==> config.mk <==
export PLATFORM = ihp-sg13g2
export DESIGN_NAME = encoder_4x2_hs_flat
export DESIGN_NICKNAME = d
export VERILOG_FILES = /design/src/rtl/encoder_4x2_hs_pkg.sv /design/src/rtl/encoder_4x2_hs_if.sv /design/src/rtl/encoder_4x2_core.sv /design/src/rtl/encoder_4x2_hs.sv /design/src/flat_wrapper.sv
export SDC_FILE = /design/constraint.sdc
export NUM_CORES = 1
export LEC_CHECK = 0
export BUFFER_PORTS_ARGS = -buffer_cell sg13g2_buf_2
export CAP_MARGIN = 20
export CORE_MARGIN = 25
export CORE_UTILIZATION = 50
export CTS_BUF_LIST = sg13g2_buf_8
export DETAILED_ROUTE_END_ITERATION = 10
export PLACE_DENSITY = 0.74
export SLEW_MARGIN = 20
export SYNTH_ARGS = -nofsm -noshare
export SYNTH_HDL_FRONTEND = slang
export SYNTH_SLANG_ARGS = --single-unit
==> constraint.sdc <==
create_clock -name clk -period 1.4 [get_ports clk]
set_input_delay 0.14 -clock clk [delete_from_list [all_inputs] [get_ports clk]]
set_output_delay 0.14 -clock clk [all_outputs]
set_load 0.005 [all_outputs]
==> src/rtl/encoder_4x2_hs_pkg.sv <==
// Shared types for the 4:2 handshake encoder.
// Buffer states, widths and the buffered entry layout.
package encoder_pkg;

    localparam int CODE_W = 2;
    localparam int IN_W   = 4;

    typedef enum logic [1:0] {
        EMPTY = 2'd0,
        ONE   = 2'd1,
        TWO   = 2'd2
    } state_t;

    typedef struct packed {
        logic [CODE_W-1:0] y;
        logic              v;
        logic              err;
    } entry_t;

endpackage

==> src/rtl/encoder_4x2_hs_if.sv <==
// Valid/ready bundle for the 4:2 encoder.
// master drives words in and takes codes out; slave is the encoder.
interface encoder_4x2_hs_if;
    import encoder_pkg::*;

    logic [IN_W-1:0]   D;
    logic              in_valid;
    logic              in_ready;
    logic [CODE_W-1:0] Y;
    logic              V;
    logic              Err;
    logic              out_valid;
    logic              out_ready;

    modport master (
        output D, in_valid, out_ready,
        input  in_ready, Y, V, Err, out_valid
    );

    modport slave (
        input  D, in_valid, out_ready,
        output in_ready, Y, V, Err, out_valid
    );

endinterface

==> src/rtl/encoder_4x2_core.sv <==
// Combinational 4:2 priority encoder.
// Also flags empty (V low) and multi-hot (Err) words.
module encoder_4x2_core
    import encoder_pkg::*;
#(
    parameter bit PRIORITY_HIGH = 1'b1
) (
    input  logic [IN_W-1:0]   D,
    output logic [CODE_W-1:0] Y,
    output logic              V,
    output logic              Err
);

    // Pick the winning set bit from the chosen end of the word.
    always_comb begin
        Y = '0;
        if (PRIORITY_HIGH) begin
            if (D[3])      Y = 2'd3;
            else if (D[2]) Y = 2'd2;
            else if (D[1]) Y = 2'd1;
            else           Y = 2'd0;
        end else begin
            if (D[0])      Y = 2'd0;
            else if (D[1]) Y = 2'd1;
            else if (D[2]) Y = 2'd2;
            else if (D[3]) Y = 2'd3;
            else           Y = 2'd0;
        end
    end

    assign V   = |D;
    assign Err = ($countones(D) > 1);

endmodule

==> src/rtl/encoder_4x2_hs.sv <==
// Registered 4:2 priority encoder with main+skid output buffer.
// in_ready comes only from En and registered state.
module encoder_4x2_hs
    import encoder_pkg::*;
#(
    parameter bit PRIORITY_HIGH = 1'b1,
    parameter int ERR_CNT_W     = 8
) (
    input  logic                 clk,
    input  logic                 rst,
    input  logic                 En,
    encoder_4x2_hs_if.slave      bus,
    output logic [ERR_CNT_W-1:0] err_count
);

    state_t state_q, state_d;
    entry_t main_q, skid_q, enc;
    logic   accept, drain;
    logic   load_main, load_skid, move_skid;

    encoder_4x2_core #(
        .PRIORITY_HIGH(PRIORITY_HIGH)
    ) u_core (
        .D  (bus.D),
        .Y  (enc.y),
        .V  (enc.v),
        .Err(enc.err)
    );

    assign bus.in_ready  = En & ~rst & (state_q != TWO);
    assign bus.out_valid = (state_q != EMPTY);
    assign bus.Y         = main_q.y;
    assign bus.V         = main_q.v;
    assign bus.Err       = main_q.err;

    assign accept = bus.in_valid & bus.in_ready;
    assign drain  = bus.out_valid & bus.out_ready;

    // Buffer next state and entry load selects.
    always_comb begin
        state_d   = state_q;
        load_main = 1'b0;
        load_skid = 1'b0;
        move_skid = 1'b0;
        unique case (state_q)
            EMPTY: begin
                if (accept) begin
                    state_d   = ONE;
                    load_main = 1'b1;
                end
            end
            ONE: begin
                if (accept && !drain) begin
                    state_d   = TWO;
                    load_skid = 1'b1;
                end else if (!accept && drain) begin
                    state_d   = EMPTY;
                end else if (accept && drain) begin
                    load_main = 1'b1;
                end
            end
            TWO: begin
                if (drain) begin
                    state_d   = ONE;
                    move_skid = 1'b1;
                end
            end
            default: state_d = EMPTY;
        endcase
    end

    // State register; reset drops both entries.
    always_ff @(posedge clk) begin
        if (rst) state_q <= EMPTY;
        else     state_q <= state_d;
    end

    // Main and skid entry registers.
    always_ff @(posedge clk) begin
        if (rst) begin
            main_q <= '0;
            skid_q <= '0;
        end else begin
            if (load_main)      main_q <= enc;
            else if (move_skid) main_q <= skid_q;
            if (load_skid)      skid_q <= enc;
        end
    end

    // Saturating count of accepted multi-hot words.
    always_ff @(posedge clk) begin
        if (rst) begin
            err_count <= '0;
        end else if (accept && enc.err && (err_count != '1)) begin
            err_count <= err_count + 1'b1;
        end
    end

endmodule

==> src/flat_wrapper.sv <==
// flat-port wrapper written by rule: the top's interface ports become plain ports
module encoder_4x2_hs_flat import encoder_pkg::*;
#(
    parameter bit PRIORITY_HIGH = 1'b1,
    parameter int ERR_CNT_W     = 8
)
  (clk, rst, En, err_count, bus_D, bus_in_valid, bus_out_ready, bus_in_ready, bus_Y, bus_V, bus_Err, bus_out_valid);
  encoder_4x2_hs_if bus_i ();
  input  logic clk;
  input  logic rst;
  input  logic En;
  output logic [ERR_CNT_W-1:0] err_count;
  input wire logic [$bits(bus_i.D)-1:0] bus_D;
  input wire logic [$bits(bus_i.in_valid)-1:0] bus_in_valid;
  input wire logic [$bits(bus_i.out_ready)-1:0] bus_out_ready;
  output wire logic [$bits(bus_i.in_ready)-1:0] bus_in_ready;
  output wire logic [$bits(bus_i.Y)-1:0] bus_Y;
  output wire logic [$bits(bus_i.V)-1:0] bus_V;
  output wire logic [$bits(bus_i.Err)-1:0] bus_Err;
  output wire logic [$bits(bus_i.out_valid)-1:0] bus_out_valid;
  assign bus_i.D = bus_D;
  assign bus_i.in_valid = bus_in_valid;
  assign bus_i.out_ready = bus_out_ready;
  assign bus_in_ready = bus_i.in_ready;
  assign bus_Y = bus_i.Y;
  assign bus_V = bus_i.V;
  assign bus_Err = bus_i.Err;
  assign bus_out_valid = bus_i.out_valid;
  encoder_4x2_hs #(.PRIORITY_HIGH(PRIORITY_HIGH), .ERR_CNT_W(ERR_CNT_W)) u_core (.clk(clk), .rst(rst), .En(En), .bus(bus_i), .err_count(err_count));
endmodule
==> impl_metrics.json, run 1 <==
{
  "routed_wl_um": 3590,
  "drc_errors": 0,
  "grt_first_pass_wirelength_um": 6130,
  "core_um2": 3740,
  "n_antenna_cell": 0,
  "fin_crit_sh_pct": 79.1,
  "grt_pass1_vias": 1045,
  "overflow": 0,
  "synth_area_leaders": "dfrbpq_1, nand2_1, a21oi_1, a221oi_1, mux2_1",
  "drv_fanout": 0,
  "clockBufferDepth": 2,
  "fin_tns_setup_ps": 0,
  "syn-instance-count": 129,
  "vias_per_cell": 5.69,
  "hpwlAfterDp_um": 2970,
  "post_cts_resized": 0,
  "synthDistinctLibCells": 27,
  "placed_area_um2": 2250,
  "irDropWorstVdd_v": 0.00362,
  "io_pins": 23,
  "numCtsBuffers": 5,
  "critPathCaptureType": "flop",
  "max-slew-margin-rel_pct": 86.3,
  "drv_cap": 0,
  "netlist.area_leader.share_pct": 45.0,
  "dpl.cell_count": 168,
  "final_util_pct": 63.6,
  "crit_arrival_ps": 1130,
  "hold_path_class": "input pin to flop",
  "rsz0062_at_grt": "no",
  "insertion_delay_ps": 140,
  "yosysTopAreaCell": "dfrbpq_1",
  "power_density_nw_per_um2": 503,
  "outcome": "finished, final reports clean",
  "gp_congestion": 0.491,
  "dr.pass1.iters": 4,
  "post-cts-setup-buffers": 0,
  "antenna_found_initial": 0,
  "finalCriticalPeriod_ps": 1110,
  "ctsHoldBuffers": 0,
  "finalSetupViolCount": 0,
  "synthFlopType": "dfrbpq_1",
  "cts-htree-levels": 2,
  "synthToLayoutAreaGrowth_pct": 21.4,
  "vias": 996,
  "whs_ps": 171,
  "worstSetupPathType": "flop to flop",
  "fin_area_um2": 2380,
  "rows": 16,
  "path_clk_slew_ps": 30,
  "hold_violations": 0,
  "syn_area_um2": 1960,
  "synth_warnings": 1,
  "dieArea_um2": 12700,
  "slew_viol_final": 0,
  "post_drt_wl_per_cell_um": 20.5,
  "fin_cells": 175,
  "drive_gt1_share_pct": 16.6,
  "drt_iter0_markers": 64,
  "yosysSeqAreaShare_pct": 45.0,
  "drtAntennaViolNets": 0,
  "p_leak_nw": 94.1,
  "taps": 0,
  "fp.dieH_um": 113,
  "clock_sinks": 18,
  "root_buffer": "buf_8",
  "synth-seq-cells": 18,
  "start_util_pct": 52.4,
  "fmax_mhz": 903,
  "grt_max_degree": 9,
  "worstMarginPinSlew_ps": 344,
  "fin_skew_ps": 1.86,
  "portBuffers": 22,
  "yosys.cell_count.top_type": "dfrbpq_1",
  "path_max_fanout": 8,
  "grt_use_total_pct": 4.46,
  "die_w_um": 113,
  "fin_nets": 184,
  "critical_path_required_ps": 1420,
  "synth.avg_cell_area_um2": 15.2,
  "nFillCells": 211,
  "cp-start-kind": "flop",
  "synth_common_cells": "dfrbpq_1, nand2_1, inv_1",
  "cts_tree": "built",
  "r2r_slack_ps": 290
}
-- flip-flops by register name (all words and copies together) (netlist names) --
register / cells
u_core.skid_q: 4
u_core.state_q: 2
u_core.bus.V: 1
u_core.err_count: 8
u_core.bus.Y: 2
u_core.bus.Err: 1
-- layout by cell type (no fill, tap or decap), types with 2 or more instances in the layout --
| master | netlist | routed |
|---|---|---|
| a21oi_1 | 8 | 8 |
| nand2_1 | 14 | 14 |
| tiehi | 1 | 18 |
| nor2b_1 | 3 | 3 |
| buf_1 | 3 | 5 |
| or3_1 | 2 | 2 |
| nor3_1 | 7 | 7 |
| buf_2 | 0 | 22 |
| a221oi_1 | 5 | 5 |
| nor2_1 | 7 | 7 |
| buf_8 | 2 | 5 |
| nand4_1 | 5 | 5 |
| nand3_1 | 8 | 8 |
| and4_1 | 3 | 3 |
| and2_1 | 5 | 5 |
| a22oi_1 | 4 | 4 |
| o21ai_1 | 7 | 7 |
| inv_1 | 13 | 15 |
| mux2_1 | 4 | 4 |
| dfrbpq_1 | 18 | 18 |
| nand3b_1 | 3 | 3 |
-- stage by stage --
step	total power, mW	setup slack (ps)
after floorplan	0.771	368
after global placement	0.797	240
after detailed placement	0.799	179
after CTS	1.21	307
after global routing	1.25	173
final	1.20	292
-- logic make-up (layout without fill, tap and decap cells) --
| group | Yosys count | in the layout | share of synthesized area [%] |
|---|---|---|---|
| other cells | 1 | 18 | 0.370 |
| compound gates | 26 | 26 | 14.2 |
| simple gates | 62 | 62 | 29.6 |
| buf+inv | 18 | 47 | 7.12 |
| mux | 4 | 4 | 3.70 |
| flops | 18 | 18 | 45.0 |
-- final timing paths --
path / from / cells past startpoint / end
min: bus_out_ready / 2 / u_core.state_q[1]$_SDFFE_PP0P_
max: u_core.err_count[2]$_SDFFE_PP0P_ / 4 / u_core.err_count[1]$_SDFFE_PP0P_
max reg2reg: u_core.err_count[2]$_SDFFE_PP0P_ / 4 / u_core.err_count[1]$_SDFFE_PP0P_
min reg2reg: u_core.bus.Y[0]$_SDFFE_PP0P_ / 2 / u_core.bus.Y[0]$_SDFFE_PP0P_
-- report_power, final --
part	switching (mW)	internal [mW]
Clock	0.138	0.267
Combinational	0.0457	0.0308
Sequential	0.00513	0.712
Total	0.189	1.01
-- critical path: stages, from the launching register on --
cell      delay, ps
dfrbpq_1        210
and4_1          180
a221oi_1        280
nand3_1         160
mux2_1          160
-- routing by layer --
metal | track usage, % | wire length (um) | vias to the layer above
Metal1 | - | - | 550
Metal2 | 11.4 | 1800 | 427
Metal3 | 6.99 | 1630 | 19
Metal4 | 0 | 161 | 0
Metal5 | 0 | 0 | -
-- cell type report --
class	count	area, um2	area share [%]
clock buffer	5	118	4.95
timing repair buffer	27	236	9.91
sequential	18	882	37.0
clock inverter	2	10.9	0.457
inverter	13	70.8	2.97
multi-input combinational	92	933	39.2
tie	18	131	5.49
(Power assumes the default switching activity.)
==> inputs of run 2 (changes only) <==
==> constraint.sdc (replaced) <==
create_clock -name clk -period 1.1 [get_ports clk]
set_input_delay 0.11 -clock clk [delete_from_list [all_inputs] [get_ports clk]]
set_output_delay 0.11 -clock clk [all_outputs]
set_load 0.005 [all_outputs]
==> run 2 against run 1 <==
Effect of this change:
- combinational power increased by 30%
- clock-buffer cell count unchanged
- cell count increased by 5.1%
- utilization increased by 1.8 points
- clock skew about the same
- via count increased by 2.9%
- total power increased by 28%
- register-to-register slack got worse by 210 ps
==> impl_metrics.json, run 2 (same netlist as run 1, synthesis figures left out) <==
{
  "drc_errors": 0,
  "irDropWorstVdd_v": 0.00627,
  "largest-register": "u_core.err_count",
  "clock_sinks": 18,
  "core_um2": 3740,
  "insertion_delay_ps": 140,
  "portBuffers": 22,
  "top_regs": "u_core.err_count (8), u_core.skid_q (4)",
  "r2r-start": "u_core.err_count[2]$_SDFFE_PP0P_",
  "vias": 1025,
  "final_common_cell": "buf_2",
  "overflow": 0,
  "n_antenna_cell": 0,
  "root_buffer": "buf_8",
  "gp_congestion": 0.491,
  "cp-start-kind": "flop",
  "grt_pass1_vias": 1022,
  "critPathSlowestCell": "dfrbpq_1",
  "vias_per_cell": 5.57,
  "clockBufferDepth": 2,
  "critical_path_buf_inv_count": 1,
  "seq_power_share_pct": 59.6,
  "finalPower_mw": 1.53,
  "cts-htree-levels": 2,
  "p_clk_share_pct": 33.9,
  "fp.dieH_um": 113,
  "rows": 16,
  "antenna_found_initial": 0,
  "max-slew-margin-rel_pct": 89.6,
  "path_clk_slew_ps": 30,
  "drtAntennaViolNets": 0,
  "top_layer_used": "Metal4",
  "hold_path_class": "input pin to flop",
  "die_w_um": 113,
  "finalCriticalPeriod_ps": 1020,
  "critical_path_required_ps": 1090,
  "numCtsBuffers": 5,
  "drv_cap": 0,
  "fmax_mhz": 981,
  "fin_tns_setup_ps": 0,
  "post-cts-setup-buffers": 0,
  "dieArea_um2": 12700,
  "slew_viol_final": 0,
  "fin_skew_ps": 1.89,
  "p_leak_nw": 90.9,
  "fin_nets": 193,
  "grt_first_pass_wirelength_um": 5930,
  "routed-wl-metal4_um": 98,
  "crit_arrival_ps": 1010,
  "path_max_fanout": 7,
  "drv_fanout": 0,
  "crit_chain": "and4_1 -> buf_1 -> nand4_1 -> a221oi_1",
  "taps": 0,
  "wl_metal3_um": 1630,
  "outcome": "finished, final reports clean",
  "power_switching_mw": 0.245,
  "largest_reg_flops": 8,
  "drt_iter0_markers": 43,
  "worstSetupPathType": "flop to flop",
  "post_drt_wl_per_cell_um": 19.8,
  "hpwlAfterDp_um": 2970,
  "grt_max_degree": 9,
  "hold_violations": 0,
  "final_cell_mix": "buf_2, dfrbpq_1, tiehi",
  "power_frac_comb_pct": 6.5,
  "rsz0062_at_grt": "no",
  "critPathCaptureType": "flop",
  "post_cts_resized": 0,
  "fin_crit_sh_pct": 92.7,
  "critical_path.max_stage_delay_ps": 210,
  "netSwitchingFraction_pct": 16.0,
  "synthToLayoutAreaGrowth_pct": 24.8,
  "routed_wl_um": 3640,
  "finalSetupViolCount": 0,
  "worstMarginPinSlew_ps": 262,
  "critical_path.startpoint": "u_core.err_count[2]$_SDFFE_PP0P_",
  "hp-start": "bus_out_ready",
  "power_density_nw_per_um2": 625,
  "start_util_pct": 52.4,
  "critical_path.top_delay_family": "simple AND/OR/NAND/NOR gates",
  "grt_use_total_pct": 4.33,
  "p_int_mw": 1.29,
  "metal2_length_um": 1910,
  "cts_tree": "built",
  "ctsHoldBuffers": 0,
  "dr.pass1.iters": 4,
  "drive_gt1_share_pct": 16.3,
  "io_pins": 23
}
## run 2: cell types whose count changed in the layout (fill, tap and decap cells not counted)
| cell | previous run | this run |
|---|---|---|
| buf_1 | 5 | 13 |
| buf_2 | 22 | 23 |
## run 2: power groups by stage
stage          combinational, mW  sequential (mW)  clock [mW]
6_report                  0.0996            0.912       0.519
5_1_grt                    0.113            0.913       0.559
4_1_cts                   0.0995            0.912       0.527
3_3_place_gp              0.0971            0.919           0
2_1_floorplan             0.0626            0.918           0
3_5_place_dp              0.0992            0.919           0
## run 2: layout make-up
type	count	area (um2)
repair buffers	36	303
multi-input cells	92	933
flip-flops and latches	18	882
clock buffers	5	118
clock inverters	2	10.9
inverters	13	70.8
tie cells	18	131
fillers	204	1300
## run 2: final timing paths
kind	cells after the start	end	slack, ps
max	4	u_core.err_count[5]$_SDFFE_PP0P_	80
min	2	u_core.state_q[1]$_SDFFE_PP0P_	140
max reg2reg	4	u_core.err_count[5]$_SDFFE_PP0P_	80
min reg2reg	2	u_core.skid_q[0]$_SDFFE_PP0P_	290
## run 2: metal layers
layer   GRT usage (%)  vias up
Metal1              -      565
Metal2           10.7      440
Metal3           7.02       20
Metal4              0        0
Metal5              0        -
## run 2: through the flow
stage	hold slack [ps]	setup WS, ps	utilization, %	cells	cell area [um2]
4_1_cts	140	69.7	65.4	184	2450
5_1_grt	144	13.0	65.4	184	2450
3_3_place_gp	276	122	61.9	177	2320
2_1_floorplan	169	67.5	-	146	2080
6_report	145	80.8	65.4	184	2450
3_5_place_dp	286	50.8	61.9	177	2320
## run 2: worst reg2reg max path, stage delays in order, from the launching register on
cell      delay (ps)
dfrbpq_1         210
and4_1           180
buf_1            140
nand4_1          150
a221oi_1         180
==> inputs of run 3 (changes only) <==
--- a/config.mk
+++ b/config.mk
@@ -11,6 +11,7 @@
 export CORE_UTILIZATION = 50
 export CTS_BUF_LIST = sg13g2_buf_8
 export DETAILED_ROUTE_END_ITERATION = 10
+export MAX_ROUTING_LAYER = Metal4
 export PLACE_DENSITY = 0.74
 export SLEW_MARGIN = 20
 export SYNTH_ARGS = -nofsm -noshare
==> run 3 against run 2 <==
Effect of this change:
- via count decreased by 1.3%
- largest power group unchanged
- critical path type unchanged
- clock skew about the same
- total power about the same
- clock-buffer cell count unchanged
- non-clock buffer count unchanged
- sequential cell count unchanged
- worst setup slack got worse by 11 ps
- highest routed layer unchanged
- utilization unchanged
==> impl_metrics.json, run 3 (same netlist as run 1, synthesis figures left out) <==
{
  "core_um2": 3740,
  "routed_wl_um": 3660,
  "final_util_pct": 65.4,
  "hold_path_class": "input pin to flop",
  "worstMarginPinSlew_ps": 259,
  "critPathSlowestCell": "dfrbpq_1",
  "r2r-start": "u_core.err_count[2]$_SDFFE_PP0P_",
  "clock_sinks": 18,
  "insertion_delay_ps": 140,
  "fin_tns_setup_ps": 0,
  "rows": 16,
  "routed-wl-metal4_um": 48,
  "r2r_slack_ps": 70,
  "taps": 0,
  "max-slew-margin-rel_pct": 89.7,
  "worstHoldPathCells": 2,
  "metal2_length_um": 1980,
  "path_clk_slew_ps": 30,
  "finalCriticalPeriod_ps": 1030,
  "numCtsBuffers": 5,
  "drv_fanout": 0,
  "critPathCaptureType": "flop",
  "cts-htree-levels": 2,
  "p_leak_nw": 90.9,
  "critical_path.top_delay_family": "simple AND/OR/NAND/NOR gates",
  "finalSetupViolCount": 0,
  "fin_nets": 193,
  "drv_cap": 0,
  "r2r_cells": 4,
  "cp-start-kind": "flop",
  "drtAntennaViolNets": 0,
  "overflow": 0,
  "synthToLayoutAreaGrowth_pct": 24.8,
  "ctsHoldBuffers": 0,
  "post-cts-setup-buffers": 0,
  "reg2reg_to": "u_core.err_count[5]$_SDFFE_PP0P_",
  "portBuffers": 22,
  "post_cts_resized": 0,
  "crit_arrival_ps": 1020,
  "drc_errors": 0,
  "dieArea_um2": 12700,
  "antenna_found_initial": 0,
  "grt_pass1_vias": 1025,
  "power_density_nw_per_um2": 625,
  "rsz0062_at_grt": "no",
  "gp_congestion": 0.604,
  "post_drt_wl_per_cell_um": 19.9,
  "drt_iter0_markers": 56,
  "wl_metal3_um": 1630,
  "slew_viol_final": 0,
  "whs_ps": 146,
  "fin_crit_sh_pct": 93.7,
  "largest_reg_flops": 8,
  "worstSetupPathType": "flop to flop",
  "vias_per_cell": 5.50,
  "grt_use_total_pct": 6.03,
  "start_util_pct": 52.4,
  "top_regs": "u_core.err_count (8), u_core.skid_q (4)",
  "largest-register": "u_core.err_count",
  "critical_path.max_stage_delay_ps": 210,
  "hpwlAfterDp_um": 2970,
  "crit_chain": "and4_1 -> buf_1 -> nand4_1 -> a221oi_1",
  "critical_path_required_ps": 1090,
  "fp.dieH_um": 113,
  "cts_tree": "built",
  "irDropWorstVdd_v": 0.00623,
  "n_antenna_cell": 0,
  "die_w_um": 113,
  "drive_gt1_share_pct": 16.3,
  "vias": 1012,
  "grt_first_pass_wirelength_um": 5930,
  "clockBufferDepth": 2,
  "final_common_cell": "buf_2",
  "hold_violations": 0,
  "final_cell_mix": "buf_2, dfrbpq_1, tiehi",
  "nFillCells": 204,
  "outcome": "finished, final reports clean",
  "grt_max_degree": 9,
  "path_max_fanout": 7,
  "min_to": "u_core.state_q[1]$_SDFFE_PP0P_",
  "root_buffer": "buf_8",
  "dr.pass1.iters": 4,
  "fin_skew_ps": 2.06,
  "critical_path_buf_inv_count": 1,
  "fmax_mhz": 971,
  "io_pins": 23,
  "hp-start": "bus_out_ready"
}
## run 3: cell counts in the layout (fill, tap and decap cells not counted)
No cell type changed its count.
## run 3: layout make-up
type,count,area (um2),share of cell area (%)
Multi-Input combinational cell,92,933,38.1
Sequential cell,18,882,36.0
Timing Repair Buffer,36,303,12.4
Tie cell,18,131,5.34
Clock buffer,5,118,4.82
Inverter,13,70.8,2.89
Clock inverter,2,10.9,0.445
## run 3: how the worst max path moves through the flow
stage | endpoint | start | cells after the start
final | u_core.err_count[5]$_SDFFE_PP0P_ | u_core.err_count[2]$_SDFFE_PP0P_ | 4
after global routing | u_core.err_count[5]$_SDFFE_PP0P_ | u_core.err_count[0]$_SDFFE_PP0P_ | 4
after CTS | u_core.err_count[5]$_SDFFE_PP0P_ | u_core.err_count[2]$_SDFFE_PP0P_ | 4
after detailed placement | u_core.err_count[5]$_SDFFE_PP0P_ | rst | 6
after global placement | u_core.err_count[1]$_SDFFE_PP0P_ | u_core.err_count[5]$_SDFFE_PP0P_ | 4
after floorplan | u_core.err_count[3]$_SDFFE_PP0P_ | u_core.state_q[1]$_SDFFE_PP0P_ | 6
## run 3: routing by layer
metal   part of all wire (%)  GRT usage (%)  vias to the layer above
Metal1                     -              -                      565
Metal4                   1.3              0                        0
Metal2                    54           10.6                      437
Metal3                    45           7.16                       10
Metal5                     0              -                        -
## run 3: power by group
part / switching, mW / internal, mW / total (mW)
logic: 0.0590 / 0.0409 / 0.0999
registers: 0.00638 / 0.906 / 0.912
clock network: 0.178 / 0.340 / 0.517
total: 0.243 / 1.29 / 1.53
## run 3: worst register-to-register path, stage delays in order, from the launching register on
cell,delay (ps)
dfrbpq_1,210
and4_1,180
buf_1,150
nand4_1,150
a221oi_1,180
## run 3: per-stage QoR
step | std cells | power, mW | cell area (um2) | setup slack [ps]
floorplan | 146 | 0.981 | 2080 | 67.5
global placement | 177 | 1.02 | 2320 | 122
detailed placement | 177 | 1.02 | 2320 | 50.8
CTS | 184 | 1.54 | 2450 | 69.7
global route | 184 | 1.59 | 2450 | 12.9
finish | 184 | 1.53 | 2450 | 69.6
